**src/rtl/rv32i_types.sv**
```systemverilog
// Shared types for the instruction-fetch front end.
//   fetch_state_t : prefetch controller states
//   INSTR_BYTES   : size of one instruction word in bytes
package rv32i_types;

    typedef enum logic [1:0] {
        IDLE  = 2'd0,
        REQ   = 2'd1,
        DRAIN = 2'd2
    } fetch_state_t;

    localparam int INSTR_BYTES = 4;

endpackage

```
**src/rtl/fetch_fifo.sv**
```systemverilog
// Circular instruction queue with synchronous flush.
//   clk, rst_n : clock, async active-low reset
//   flush      : empties the queue and rewinds both pointers (wins over push/pop)
//   push/wdata : write one entry at the write pointer
//   pop        : advance the read pointer
//   rdata      : entry at the read pointer (registered storage, no bypass)
//   count      : current occupancy, 0..DEPTH
module fetch_fifo #(
    parameter int WIDTH = 64,
    parameter int DEPTH = 4
) (
    input  logic                     clk,
    input  logic                     rst_n,
    input  logic                     flush,
    input  logic                     push,
    input  logic [WIDTH-1:0]         wdata,
    input  logic                     pop,
    output logic [WIDTH-1:0]         rdata,
    output logic [$clog2(DEPTH):0]   count
);

    localparam int AW = $clog2(DEPTH);
    localparam int CW = AW + 1;

    logic [WIDTH-1:0] mem_q [DEPTH];
    logic [AW-1:0]    wr_ptr_q;
    logic [AW-1:0]    rd_ptr_q;
    logic [CW-1:0]    count_q;

    // Storage is reset so the head reads as zero straight out of reset.
    always_ff @(posedge clk or negedge rst_n) begin
        if (!rst_n) begin
            for (int i = 0; i < DEPTH; i++) begin
                mem_q[i] <= '0;
            end
            wr_ptr_q <= '0;
            rd_ptr_q <= '0;
            count_q  <= '0;
        end else if (flush) begin
            wr_ptr_q <= '0;
            rd_ptr_q <= '0;
            count_q  <= '0;
        end else begin
            if (push) begin
                mem_q[wr_ptr_q] <= wdata;
                wr_ptr_q        <= wr_ptr_q + 1'b1;
            end
            if (pop) begin
                rd_ptr_q <= rd_ptr_q + 1'b1;
            end
            count_q <= count_q + CW'(push) - CW'(pop);
        end
    end

    assign rdata = mem_q[rd_ptr_q];
    assign count = count_q;

endmodule

```
**src/rtl/if_prefetch.sv**
```systemverilog
// Instruction prefetcher: keeps a small queue of fetched words ahead of decode,
// with one outstanding read on memory port A and flush-and-refetch on redirect.
//   clk, rst_n                    : clock, async active-low reset
//   read_a/address_a/resp_a/rdata_a : memory port A
//   instr_valid/instr/instr_pc/instr_ready : queue head handshake to decode
//   redirect/redirect_pc          : flush queue and restart fetch at redirect_pc
//
// state | meaning
// IDLE  | no request outstanding
// REQ   | request outstanding, response will be queued
// DRAIN | stale request outstanding, response will be dropped
module if_prefetch
    import rv32i_types::*;
#(
    parameter logic [31:0] RESET_PC = 32'h0000_0060,
    parameter int          DEPTH    = 4
) (
    input  logic        clk,
    input  logic        rst_n,
    output logic        read_a,
    output logic [31:0] address_a,
    input  logic        resp_a,
    input  logic [31:0] rdata_a,
    output logic        instr_valid,
    output logic [31:0] instr,
    output logic [31:0] instr_pc,
    input  logic        instr_ready,
    input  logic        redirect,
    input  logic [31:0] redirect_pc
);

    localparam int CW = $clog2(DEPTH) + 1;

    fetch_state_t  state_q, state_d;
    logic [31:0]   fetch_pc_q, fetch_pc_d;
    logic [31:0]   req_addr_q, req_addr_d;

    logic [CW-1:0] count;
    logic [CW-1:0] cnt_next;
    logic [63:0]   head;
    logic          push, pop, slot_free;
    logic [31:0]   redir_pc, pc_inc;

    assign redir_pc    = redirect_pc & ~(32'(INSTR_BYTES) - 32'd1);
    assign pc_inc      = fetch_pc_q + 32'(INSTR_BYTES);
    assign instr_valid = (count != '0);
    assign pop         = instr_valid & instr_ready & ~redirect;
    assign push        = (state_q == REQ) & resp_a & ~redirect;

    // Occupancy after this edge; a new request may only go out if it will
    // still have a slot, so push can never overflow.
    assign cnt_next  = redirect ? '0 : count + CW'(push) - CW'(pop);
    assign slot_free = (cnt_next < CW'(DEPTH));

    fetch_fifo #(
        .WIDTH (64),
        .DEPTH (DEPTH)
    ) u_fifo (
        .clk   (clk),
        .rst_n (rst_n),
        .flush (redirect),
        .push  (push),
        .wdata ({req_addr_q, rdata_a}),
        .pop   (pop),
        .rdata (head),
        .count (count)
    );

    assign instr    = head[31:0];
    assign instr_pc = head[63:32];

    always_ff @(posedge clk or negedge rst_n) begin
        if (!rst_n) begin
            state_q    <= IDLE;
            fetch_pc_q <= RESET_PC;
            req_addr_q <= RESET_PC;
        end else begin
            state_q    <= state_d;
            fetch_pc_q <= fetch_pc_d;
            req_addr_q <= req_addr_d;
        end
    end

    always_comb begin
        state_d    = state_q;
        fetch_pc_d = fetch_pc_q;
        req_addr_d = req_addr_q;
        case (state_q)
            IDLE: begin
                // A redirect here only moves the PC; the request follows next cycle.
                if (redirect) begin
                    fetch_pc_d = redir_pc;
                end else if (slot_free) begin
                    state_d    = REQ;
                    req_addr_d = fetch_pc_q;
                end
            end
            REQ: begin
                if (redirect) begin
                    fetch_pc_d = redir_pc;
                    if (resp_a) begin
                        // Response dropped; queue is empty so refetch at once.
                        state_d    = REQ;
                        req_addr_d = redir_pc;
                    end else begin
                        state_d = DRAIN;
                    end
                end else if (resp_a) begin
                    fetch_pc_d = pc_inc;
                    if (slot_free) begin
                        req_addr_d = pc_inc;
                    end else begin
                        state_d = IDLE;
                    end
                end
            end
            DRAIN: begin
                if (redirect) begin
                    fetch_pc_d = redir_pc;
                end
                if (resp_a) begin
                    if (slot_free) begin
                        state_d    = REQ;
                        req_addr_d = fetch_pc_d;
                    end else begin
                        state_d = IDLE;
                    end
                end
            end
            default: begin
                state_d = IDLE;
            end
        endcase
    end

    always_comb begin
        read_a = (state_q == REQ) || (state_q == DRAIN);
    end

    assign address_a = req_addr_q;

endmodule
```
**config.mk**
```make
export PLATFORM = ihp-sg13g2
export DESIGN_NAME = if_prefetch
export DESIGN_NICKNAME = d
export VERILOG_FILES = /design/src/rtl/rv32i_types.sv /design/src/rtl/fetch_fifo.sv /design/src/rtl/if_prefetch.sv
export SDC_FILE = /design/constraint.sdc
export NUM_CORES = 1
export LEC_CHECK = 0
export BUFFER_PORTS_ARGS = -buffer_cell sg13g2_buf_2
export CAP_MARGIN = 40
export CORE_MARGIN = 22
export CORE_UTILIZATION = 65
export CTS_BUF_LIST = sg13g2_buf_4 sg13g2_buf_8
export DETAILED_ROUTE_END_ITERATION = 10
export HOLD_SLACK_MARGIN = 0.1
export PLACE_DENSITY_LB_ADDON = 0.08
export SLEW_MARGIN = 20
export SYNTH_ARGS = -nofsm -noshare
export SYNTH_HDL_FRONTEND = slang
export SYNTH_SLANG_ARGS = --single-unit
```
**constraint.sdc**
```tcl
create_clock -name clk -period 4.9 [get_ports clk]
set_clock_uncertainty 0.2 [all_clocks]
set_input_delay 0.735 -clock clk [delete_from_list [all_inputs] [get_ports clk]]
set_output_delay 0.735 -clock clk [all_outputs]
set_load 0.02 [all_outputs]
```
[After elaboration in Yosys (flattened, before gate mapping)]
Cells that the tools add are included.
Operators by class
  add/subtract/negate cells: 5
  magnitude comparators: 4
  eq/ne operators: 10
  multiplexer cells: 33
  bitwise gates (word level): 7
  reductions and logical operators: 13
Operator list (count)
  $mux W32: 11
  $bwmux W256: 1
  $mux W64: 3
  $bmux W64 S2: 1
  $demux W64 S2: 1
  $pmux W32 S3: 1
  $pmux W32 S2: 1
  $add A32 B3 Y32 const B: 1
  $mux W2: 11
  $ne A2 B2 Y1 const B: 5
  $ne A3 B3 Y1 const B: 3
  $reduce_and A7 Y1: 1
  $ge A3 B3 Y1 const B: 2
  $not A2 Y3: 2
  $pmux W2 S3: 1
  $reduce_bool A2 Y1: 3
  $reduce_bool A3 Y1: 2
  $reduce_and A5 Y1: 1
  $add A2 B1 Y2 const B: 2
  $and A1 B1 Y1: 4
  $reduce_and A2 Y1: 2
  $add A3 B1 Y3: 1
  $lt A3 B1 Y1 const B: 1
  $lt A3 B3 Y1 const B: 1
  other kinds (10): 10
Word-level totals
  register bits: 329

[Longest topological paths before layout]
Gate-level depths: netlist of run 1.
  depth in word-level cells: 11
  mapped depth: 11

[Cells and area by module]
From an unflattened synthesis of run 1, not the netlist that was laid out.
Second synthesis, totals
  cells, all modules: 1294
  area total of the unflattened synthesis: 30487.0 um2
Modules (own cells, without submodules)
  fetch_fifo: times used 1, cells an instance 660, area each 21694.7 um2, seq. area each 12884.1 um2
  if_prefetch: times used 1, cells an instance 634, area each 8792.3 um2, seq. area each 3233.3 um2

[Worst setup path before layout of run 1]
No wires, ideal clock.
  path type: input to register
  from: input resp_a
  to: register u_fifo.mem_q[111] (netlist bit)
  arrival time: 1.757 ns
  required time: 4.577 ns
  setup slack: 2.821 ns
  stages on the path: 8
  buffers on the path: 4
  cells stage by stage: buf_4 -> nand3b_1 -> buf_4 -> nor3_1 -> nor2b_1 -> buf_4 -> buf_8 -> mux2_1
On the way
  cells in the longest elaborated chain, start to end: 3
RTL lines
  start: declaration: RTL line if_prefetch.sv:22  | input logic resp_a,
  $and A1 B1 Y1 (2 in series): RTL line if_prefetch.sv:48  | assign push = (state_q == REQ) & resp_a & ~redirect;
  $reduce_and A2 Y1 (no source line)
  end signal: indexed assignment: RTL line fetch_fifo.sv:45  | mem_q[wr_ptr_q] <= wdata;
  end: declaration: RTL line fetch_fifo.sv:25  | logic [WIDTH-1:0] mem_q [DEPTH];
No other way between the ends.
A chain may end at the register's enable or synchronous reset.

[Worst setup path in the final report of run 1]
  from: register u_fifo.rd_ptr_q[0]
  to: output instr_pc[24]
On the way
  cells in the longest elaborated chain, start to end: 4
RTL lines
  start: declaration: RTL line fetch_fifo.sv:27  | logic [AW-1:0] rd_ptr_q;
  start signal: assignment: RTL line fetch_fifo.sv:49  | rd_ptr_q <= rd_ptr_q + 1'b1;
  $not A2 Y3 (not written as such): RTL line fetch_fifo.sv:55  | assign rdata = mem_q[rd_ptr_q];
  $bmux W64 S2: RTL line fetch_fifo.sv:55
  $mux W64 (not written as such) (2 in series): RTL line fetch_fifo.sv:55
  end: declaration: RTL line if_prefetch.sv:26  | output logic [31:0] instr_pc,
No other way between the ends. The select of a mux whose other input is x is not followed.

==> results of run 1 <==
==> through the flow <==
stage	total power [mW]	cells	setup slack (ns)	cell area, um^2
global route	8.80	1622	1.86	32800
floorplan	6.33	1338	2.82	30000
detailed placement	7.00	1559	2.07	31400
finish	8.48	1622	1.99	32800
global placement	6.94	1559	2.10	31400
CTS	8.51	1622	1.95	32800
==> power breakdown <==
group | switching (mW) | internal [mW] | total [mW]
Clock | 0.661 | 0.858 | 1.52
Sequential | 0.383 | 4.70 | 5.08
Combinational | 0.902 | 0.980 | 1.88
==> cell families (layout without fill, tap and decap cells) <==
family | count (synthesis) | in the layout | share of synthesized area [%]
AO/OA/AOI/OAI | 225 | 225 | 7.77
XOR/XNOR | 14 | 14 | 0.678
multiplexers | 335 | 335 | 24.5
buffers and inverters | 176 | 460 | 5.52
flip-flops | 329 | 329 | 53.8
AND/OR/NAND/NOR | 259 | 259 | 7.74
==> repair_timing <==
item,in CTS,in global routing
hold buffers,3,0
endpoints found under the setup margin,0,0
hold endpoints to repair,5,0
==> state kept, by name, summed over array words and instances (netlist names) <==
register and count:
address_a 32, fetch_pc_q 32, state_q 2, u_fifo.count 3, u_fifo.mem_q 256, u_fifo.rd_ptr_q 2
u_fifo.wr_ptr_q 2
==> cells in the mapped netlist, drive strengths merged, types with 6 or more instances <==
cell type / number / area (um^2)
a21oi: 48 / 435
a22oi: 35 / 380
nand3: 17 / 154
a221oi: 28 / 406
inv: 48 / 261
nor4: 17 / 218
mux2: 271 / 4920
dfrbpq: 329 / 16100
and3: 6 / 76.2
nor2b: 9 / 81.6
and2: 13 / 118
nand4: 10 / 109
a21o: 20 / 254
buf: 128 / 1390
nand2: 62 / 450
nor3: 29 / 270
nor2: 62 / 457
nand2b: 14 / 127
mux4: 64 / 2440
xnor2: 11 / 160
and4: 6 / 87.1
or3: 7 / 90.7
o21ai: 94 / 853
==> cells in the final DEF (no fill, tap or decap), types with 6 or more instances in the layout <==
cell      synthesis  layout
dfrbpq_1        329     329
mux2_1          271     271
buf_1            65     183
buf_2            21     166
o21ai_1          94      94
mux4_1           64      64
nand2_1          62      62
nor2_1           60      60
buf_8            10      57
inv_1            48      50
a21oi_1          48      48
a22oi_1          35      35
a221oi_1         28      28
nor3_1           28      28
a21o_1           20      20
nand3_1          17      17
nand2b_1         14      14
nor4_1           14      14
and2_1           13      13
xnor2_1          11      11
nand4_1          10      10
nor2b_1           9       9
or3_1             6       6
and4_1            6       6
and3_1            6       6
==> routing by layer <==
metal	global-route usage, %	vias to the layer above
Metal2	26.7	5396
Metal1	-	5765
Metal3	17.8	267
Metal4	0.112	2
Metal5	0	-
==> layout make-up <==
class / instances / area [um^2] / share of cell area, %
inverter: 48 / 261 / 0.796
timing repair buffer: 352 / 2880 / 8.78
clock inverter: 3 / 21.8 / 0.0663
sequential: 329 / 16100 / 49.1
multi-input combinational: 833 / 12200 / 37.2
clock buffer: 57 / 1340 / 4.09
==> worst min-delay path by stage <==
stage / from / to / slack, ns / cells past startpoint
floorplan: fetch_pc_q[0] / fetch_pc_q[0] / 0.06 / 1
CTS: u_fifo.count[2] / u_fifo.count[1] / 0.12 / 2
global placement: fetch_pc_q[0] / fetch_pc_q[0] / 0.07 / 1
detailed placement: fetch_pc_q[0] / fetch_pc_q[0] / 0.07 / 1
finish: u_fifo.mem_q[101] / u_fifo.mem_q[101] / 0.12 / 1
global route: u_fifo.mem_q[3] / u_fifo.mem_q[3] / 0.12 / 1
==> results.md, run 1 <==
- CP max stage delay: 0.34 ns
- Min Hold Slack: 0.116 ns
- Delay-heaviest family, CP: buffers and inverters
- CTS Buf Count: slightly above 50
- R2R depth: 9
- Final min period: 2.91 ns
- Via Count: between 10000 and 15000
- Clock insertion delay at the later pin of the skew report: about 0.3 ns
- Post-Route WL: 56400 um
- # Post-CTS Setup Buffers: 0
- Starting Density: 66.0%
- Slew @ Worst Pin: ~0.55 ns
- Max_slew headroom: between 70% and 80%
- Worst R2R End: address_a[10]
- Max Freq: 0.343 GHz
- Nets: about 1700
- Setup slack, reg-to-reg: 2.61 ns
- Hold Path Class: flop to flop
- RSZ-0062 raised after global routing: false
- Synth unique cells: 35
- Clock-pin slew on the worst setup and hold paths: approximately 0.03 ns
- Pwr Density: approximately 260 nW/um^2
- Area of the core: 45400 um^2
- Syn_nets: between 1000 and 1500
- First-pass GRT wire length: between 80000 and 90000 um
- ANT nets after route: 0
- Initial DRC count: 635
- Mapped cell area: roughly 30000 um^2
- Metal4 WL: between 1500 and 2000 um
- Die footprint: about 67000 um^2
- CP max-delay cell: buf_1
- Avg Vias per Cell: roughly 7.0
- # DRC: 0
- Share of layout cells above drive strength 1: between 10 and 15%
- Worst path depth: 5
- Slew Viols, Final: 0
- GPL Wtd Cong: just over 0.5
- CP required: 3.96 ns
- Root Driver: buf_8
- Setup violators final: 0
- Critical Path, Cell by Cell: buf_1 > buf_2 > buf_1 > mux4_1 > buf_2
- Hold Vio Cnt, Final: 0
- Total iterations of the first detailed-routing run: 4
- Final Util: between 70% and 80%
- # fillers: between 1500 and 2000
- Buf+Inv Stages, Crit Path: 4
- CTS tree: built
- FF+latch count, synth: about 330
- Post-Syn Area per Cell: around 22 um^2
- Max-Cap Viols: 0
- Tcrit/Tclk final: 59.5%
- CP Launch Point: u_fifo.rd_ptr_q[0]
- Synth Warn #: 1
- Metal2 wire length: 28900 um
- Peak supply drop: about 2600 uV
- Crit path launch type: flop
- Leakage: just over 1000 nW
- Maximum clock path buffer count: 3
- Setup TNS: 0 ns
- Highest metal layer with signal wires: Metal5
- N_diodes: 0
- Post-synthesis cell count: roughly 1300
- Largest net degree at the start of global routing: 9
- Worst-path maximum fanout: 7
- Register area share after synthesis: a little over half
- Gr ovfl total: 0
- Reg-to-Reg Start: state_q[0]
- CP arrival: slightly below 2 ns
- Top FF cell, synth: dfrbpq_1
- Status: completed
- Tap Cells: 0
- Synth-to-Final Area Change: 9.53%
- Hpwl dp: 42700 um
- Num rows: 56
- # IOs: 167
- Pins over their fanout limit: 0
- WL Metal3: 26000 um
- Critical setup path kind: flop to primary output
- Vias in the first global route: between 10000 and 15000
- Clk sinks: 329
- H-Tree Depth: 3
- Routed WL per cell: ~35 um
- CTS resizes: 0
- Total GRT Usage: between 10% and 20%
- CP endpoint: instr_pc[24]
- Initial antenna violation count: 0
- PortBufs: between 150 and 200
- Die W: ~260 um
- Endpoint class of the critical path: primary output
- Die height: 259 um
Note: power is estimated with default switching activity, not from simulation.
==> run 2, diff against run 1 <==
Settings changed: CORE_UTILIZATION 65 to 60.
Clock period 4.9 ns to 2.8 ns, I/O delays scaled along.
==> results.md, run 2 (synthesized netlist as in run 1, its figures left out) <==
- # IOs: 167 (unchanged)
- Share of layout cells above drive strength 1: 15.5% (+1.2 points)
- Avg Vias per Cell: 7.01 (-0.49%)
- # DRC: 0 (unchanged)
- PnR worst setup slack: 0.585 ns (-1.40 ns)
- Comb pwr share: 22.3% (about the same)
- Area of the core: 48900 um^2 (+7.7%)
- Largest Register: u_fifo.mem_q
- Gr ovfl total: 0 (unchanged)
- Via Count: 11600 (+1.2%)
- Max_slew headroom: 81.7% (+3.6 points)
- Min Hold Slack: 0.115 ns (-0.00151 ns)
- WL Metal3: 26600 um (+2.5%)
- Flop pwr share: 59.7% (-0.2 points)
- Pwr Density: 449 nW/um^2 (+74%)
- Worst-path maximum fanout: 8 (+1)
- Critical Path, Cell by Cell: buf_1 > buf_1 > mux4_1 > buf_2
- Routed WL per cell: 34.8 um (about the same)
- Total GRT Usage: 10.3% (-0.63 points)
- Tcrit/Tclk final: 79.1%
- Die height: 268 um (+3.4%)
- Num rows: 58 (+3.6%)
- GPL Wtd Cong: 0.526 (+1.6%)
- Die footprint: 71600 um^2 (+6.9%)
- Final min period: around 2.2 ns
- Leakage: 1210 nW (+19%)
- Clock-pin slew on the worst setup and hold paths: 0.03 ns (about the same)
- CTS Buf Count: 51 (unchanged)
- Pins over their fanout limit: 0 (unchanged)
- CP max-delay cell: mux4_1
- RSZ-0062 raised after global routing: false
- Commonest non-fill, non-tap cells in the layout: 329 x dfrbpq_1, 271 x mux2_1, 185 x buf_2
- Endpoint class of the critical path: primary output
- Clk sinks: 329 (unchanged)
- Clock network power share: 18.0% (about the same)
- Metal2 wire length: 29400 um (+1.7%)
- CP arrival: 1.60 ns (-0.38 ns)
- Maximum clock path buffer count: 3 (unchanged)
- Tap Cells: 0 (unchanged)
- Clock insertion delay at the later pin of the skew report: 0.30 ns (about the same)
- Crit path launch type: flop
- Slew @ Worst Pin: 0.458 ns (-0.0894 ns)
- CP required: 2.18 ns (-1.78 ns)
- Critical setup path kind: flop to primary output
- Status: completed
- CP max stage delay: 0.32 ns (-0.02 ns)
- Vias in the first global route: 12400 (+2.6%)
- First-pass GRT wire length: 88100 um (+2.6%)
- Setup TNS: 0 ns (unchanged)
- Metal4 WL: 1350 um (-11%)
- Reported net switching power: 3.43 mW (+76%)
- Starting Density: 61.3% (-4.7 points)
- Root Driver: buf_8
- Slew Viols, Final: 0 (unchanged)
- Peak supply drop: 4400 uV (+67%)
- Max-Cap Viols: 0 (unchanged)
- Total iterations of the first detailed-routing run: 4 (unchanged)
- Setup WS pre-CTS: 0.494 ns (-1.58 ns)
- Die W: 268 um (+3.4%)
- Hold Vio Cnt, Final: 0 (unchanged)
- Largest net degree at the start of global routing: 9 (unchanged)
- CTS tree: built
- # Post-CTS Setup Buffers: 0 (unchanged)
- Hold Path Class: flop to flop
- Setup violators final: 0 (unchanged)
- Max Freq: roughly 0.45 GHz
- Post-Route WL: 57400 um (+1.7%)
- PortBufs: 164 (unchanged)
- N_diodes: 0 (unchanged)
- Max reg flops: 256 (unchanged)
- Sw frac: 23.1% (+0.11 points)
- Most common cell after layout, fill and taps aside: dfrbpq_1
- Initial DRC count: 549 (-14%)
- H-Tree Depth: 3 (unchanged)
- CP dominant cell by count: buf_1
- Synth-to-Final Area Change: 10.7%
- Nets: 1712 (+1.7%)
- Cell internal pwr: 11.4 mW (+75%)
- Hpwl dp: 43700 um (+2.3%)
- ANT nets after route: 0 (unchanged)
- Initial antenna violation count: 0 (unchanged)
-- run 2: cell count changes in the layout (fill, tap and decap cells not counted) --
cell / change
inv_4: -1
buf_1: +1
inv_8: +1
buf_8: +4
inv_1: -1
buf_4: +1
buf_2: +19
dlygate4sd3_1: +3
-- run 2: critical path: cells and delay by family (launching register included) --
kind / cells / cell delay (ns)
mux: 1 / 0.32
buf+inv: 3 / 0.67
flops: 1 / 0.31
-- run 2: stage by stage --
stage | total power, mW | instances | instance area [um^2] | util, %
after global routing | 15.5 | 1649 | 33200 | 67.8
after global placement | 12.2 | 1584 | 31700 | 64.8
final | 14.9 | 1649 | 33200 | 67.8
after floorplan | 11.1 | 1338 | 30000 | -
after detailed placement | 12.3 | 1584 | 31700 | 64.8
after CTS | 14.9 | 1646 | 33100 | 67.7
-- run 2: final timing paths --
check	startpoint	end	slack (ns)	cells after the start
setup / recovery	u_fifo.rd_ptr_q[0]	instr[3]	0.58	4
hold / removal	u_fifo.mem_q[67]	u_fifo.mem_q[67]	0.11	1
setup reg to reg	state_q[0]	address_a[24]	0.62	9
hold reg to reg	u_fifo.mem_q[67]	u_fifo.mem_q[67]	0.11	1
max in group asynchronous	rst_n	u_fifo.mem_q[20]	1.38	5
min in group asynchronous	rst_n	u_fifo.mem_q[237]	0.36	2
-- run 2: repair_timing --
| action | in CTS | in global routing |
|---|---|---|
| hold buffers | 3 | 3 |
| hold endpoints to repair | 5 | 5 |
| resized for setup | 0 | 0 |
-- run 2: power by group through the flow --
stage               clock network (mW)  registers (mW)  logic (mW)
floorplan                            0            8.73        2.35
global placement                     0            8.92        3.27
detailed placement                   0            8.96        3.32
CTS                               2.70            8.89        3.35
global route                      2.87            9.01        3.58
finish                            2.68            8.89        3.31
-- run 2: cell type report --
| class | count | area [um^2] |
|---|---|---|
| multi-input combinational | 833 | 12200 |
| fill | 2172 | 15800 |
| sequential | 329 | 16100 |
| inverter | 48 | 261 |
| clock inverter | 2 | 23.6 |
| clock buffer | 57 | 1340 |
| timing repair buffer | 380 | 3220 |
-- run 2: routing by layer --
metal   GRT usage (%)  part of all wire [%]
Metal5              0                 0.035
Metal4          0.114                   2.3
Metal3           17.1                    46
Metal2           24.7                    51
==> run 3, diff against run 2 <==
Clock period 2.8 ns to 2.2 ns, I/O delays scaled along.
==> results.md, run 3 (synthesized netlist as in run 1, its figures left out) <==
- Num rows: 58 (unchanged)
- First-pass GRT wire length: 90400 um (+2.7%)
- Hold Path Class: flop to flop
- Max reg flops: 256 (unchanged)
- Tap Cells: 0 (unchanged)
- Post-Route WL: 58500 um (+1.9%)
- Clock insertion delay at the later pin of the skew report: 0.31 ns (about the same)
- Setup TNS: 0 ns (unchanged)
- # DRC: 0 (unchanged)
- Pins over their fanout limit: 0 (unchanged)
- Share of layout cells above drive strength 1: 16.7% (+1.2 points)
- Initial DRC count: 597 (+8.7%)
- Delay-heaviest family, CP: simple AND/OR/NAND/NOR gates
- Routed WL per cell: 34.5 um (-0.93%)
- Largest Register: u_fifo.mem_q
- CP max stage delay: 0.40 ns (+0.08 ns)
- Die W: 268 um (unchanged)
- Worst-path maximum fanout: 8 (unchanged)
- Hold Vio Cnt, Final: 0 (unchanged)
- Min Hold Slack: 0.115 ns (+0.000326 ns)
- # fillers: 2059 (-5.2%)
- Hold path start: u_fifo.mem_q[127]
- Via Count: 11800 (+2.2%)
- Metal2 wire length: 30400 um (+3.3%)
- Critical setup path kind: input pin to flop
- Starting Density: 61.3% (unchanged)
- Setup violators final: 0 (unchanged)
- PortBufs: 164 (unchanged)
- # IOs: 167 (unchanged)
- Max-Cap Viols: 0 (unchanged)
- Crit path launch type: input pin
- ANT nets after route: 0 (unchanged)
- Area of the core: 48900 um^2 (unchanged)
- Maximum clock path buffer count: 3 (unchanged)
- Most common cell after layout, fill and taps aside: dfrbpq_1
- H-Tree Depth: 3 (unchanged)
- CP max-delay cell: dlygate4sd3_1
- CTS resizes: 0 (unchanged)
- Initial antenna violation count: 0 (unchanged)
- N_diodes: 0 (unchanged)
- Peak supply drop: 9480 uV (+120%)
- Critical Path, Cell by Cell: dlygate4sd3_1 > buf_2 > nand3b_1 > or3_1 > and4_1 > or2_1 > buf_2 > nor4_1 > a21o_1
- R2R depth: 7 (-2)
- CP Launch Point: instr_ready
- CTS tree: built
- Die footprint: 71600 um^2 (unchanged)
- Avg Vias per Cell: 6.97 (-0.65%)
- Max Freq: between 0.5 and 0.6 GHz
- CTS Buf Count: 51 (unchanged)
- Status: completed
- Worst path depth: 9 (+5)
- RSZ-0062 raised after global routing: false
- Final instance area: 34000 um^2 (+2.6%)
- Largest net degree at the start of global routing: 9 (unchanged)
- Buf+Inv Stages, Crit Path: 3 (unchanged)
- Setup WS pre-CTS: 0.193 ns (-0.301 ns)
- Design Power: 19.0 mW (+28%)
- Total GRT Usage: 10.5% (+0.23 points)
- WL Metal3: 26900 um (+1.0%)
- Leakage: 1190 nW (-1.9%)
- Synth-to-Final Area Change: 13.5%
- Nets: 1759 (+2.7%)
- Clk sinks: 329 (unchanged)
- CP arrival: 1.96 ns (+0.36 ns)
- Tcrit/Tclk final: between 90% and 100%
- Gr ovfl total: 0 (unchanged)
- GPL Wtd Cong: 0.524 (-0.38%)
- CP endpoint: address_a[14]
- Metal4 WL: 1200 um (-11%)
- # Post-CTS Setup Buffers: 0 (unchanged)
- Commonest non-fill, non-tap cells in the layout: 329 x dfrbpq_1, 271 x mux2_1, 201 x buf_2
- PnR worst setup slack: 0.211 ns (-0.373 ns)
- Total iterations of the first detailed-routing run: 4 (unchanged)
- Endpoint class of the critical path: flop
- Setup slack, reg-to-reg: 0.26 ns (-0.36 ns)
- Vias in the first global route: 12600 (+1.8%)
- Final min period: between 1.5 and 2 ns
- Root Driver: buf_8
- Dpl cell area: 31900 um^2 (+0.72%)
- Clock-pin slew on the worst setup and hold paths: 0.03 ns (about the same)
- Reg-to-Reg Start: state_q[1]
- Highest metal layer with signal wires: Metal4
- Pwr Density: 560 nW/um^2 (+25%)
- CP required: 2.18 ns (about the same)
- Max_slew headroom: 83.7% (+1.9 points)
- Worst R2R End: address_a[10]
- Die height: 268 um (unchanged)
- Slew Viols, Final: 0 (unchanged)
- Hpwl dp: 44100 um (+0.84%)
- CP dominant cell by count: buf_2
- Slew @ Worst Pin: 0.409 ns (-0.0487 ns)
==> run 3: changes by cell type in the layout (fill, tap and decap cells not counted) <==
| cell | before | now |
|---|---|---|
| buf_8 | 61 | 66 |
| dlygate4sd3_1 | 6 | 44 |
| buf_1 | 184 | 165 |
| buf_4 | 1 | 8 |
| buf_2 | 185 | 201 |
==> run 3: how the worst min path moves through the flow <==
stage	end	depth (start not counted)
2_1_floorplan	fetch_pc_q[0]	1
3_3_place_gp	fetch_pc_q[0]	1
3_5_place_dp	fetch_pc_q[0]	1
4_1_cts	fetch_pc_q[14]	3
5_1_grt	fetch_pc_q[9]	4
6_report	u_fifo.mem_q[127]	1
==> run 3: through the flow <==
step / std cells / utilization, %
after floorplan: 1338 / -
after global placement: 1593 / 65.3
after detailed placement: 1593 / 65.3
after CTS: 1694 / 69.5
after global routing: 1696 / 69.5
final: 1696 / 69.5
==> run 3: per-layer routing <==
metal   global-route usage [%]  vias up
Metal1                       -     5913
Metal2                    25.4     5668
Metal3                    17.4      234
Metal4                  0.0721        0
Metal5                       0        -
==> run 3: power by group <==
| part | switching [mW] | internal, mW |
|---|---|---|
| Combinational | 2.03 | 2.26 |
| Clock | 1.51 | 1.92 |
| Sequential | 0.865 | 10.5 |
==> run 3: layout make-up <==
type	instances	area (um^2)	area share, %
clock buffers	57	1340	3.95
repair buffers	427	4070	12.0
clock inverters	2	23.6	0.0693
multi-input cells	833	12200	35.9
inverters	48	261	0.768
flip-flops and latches	329	16100	47.4
==> run 3: timing repair <==
item	4_1_cts	5_1_grt
hold buffers	42	2
hold endpoints to repair	141	2
setup endpoints to repair	0	0
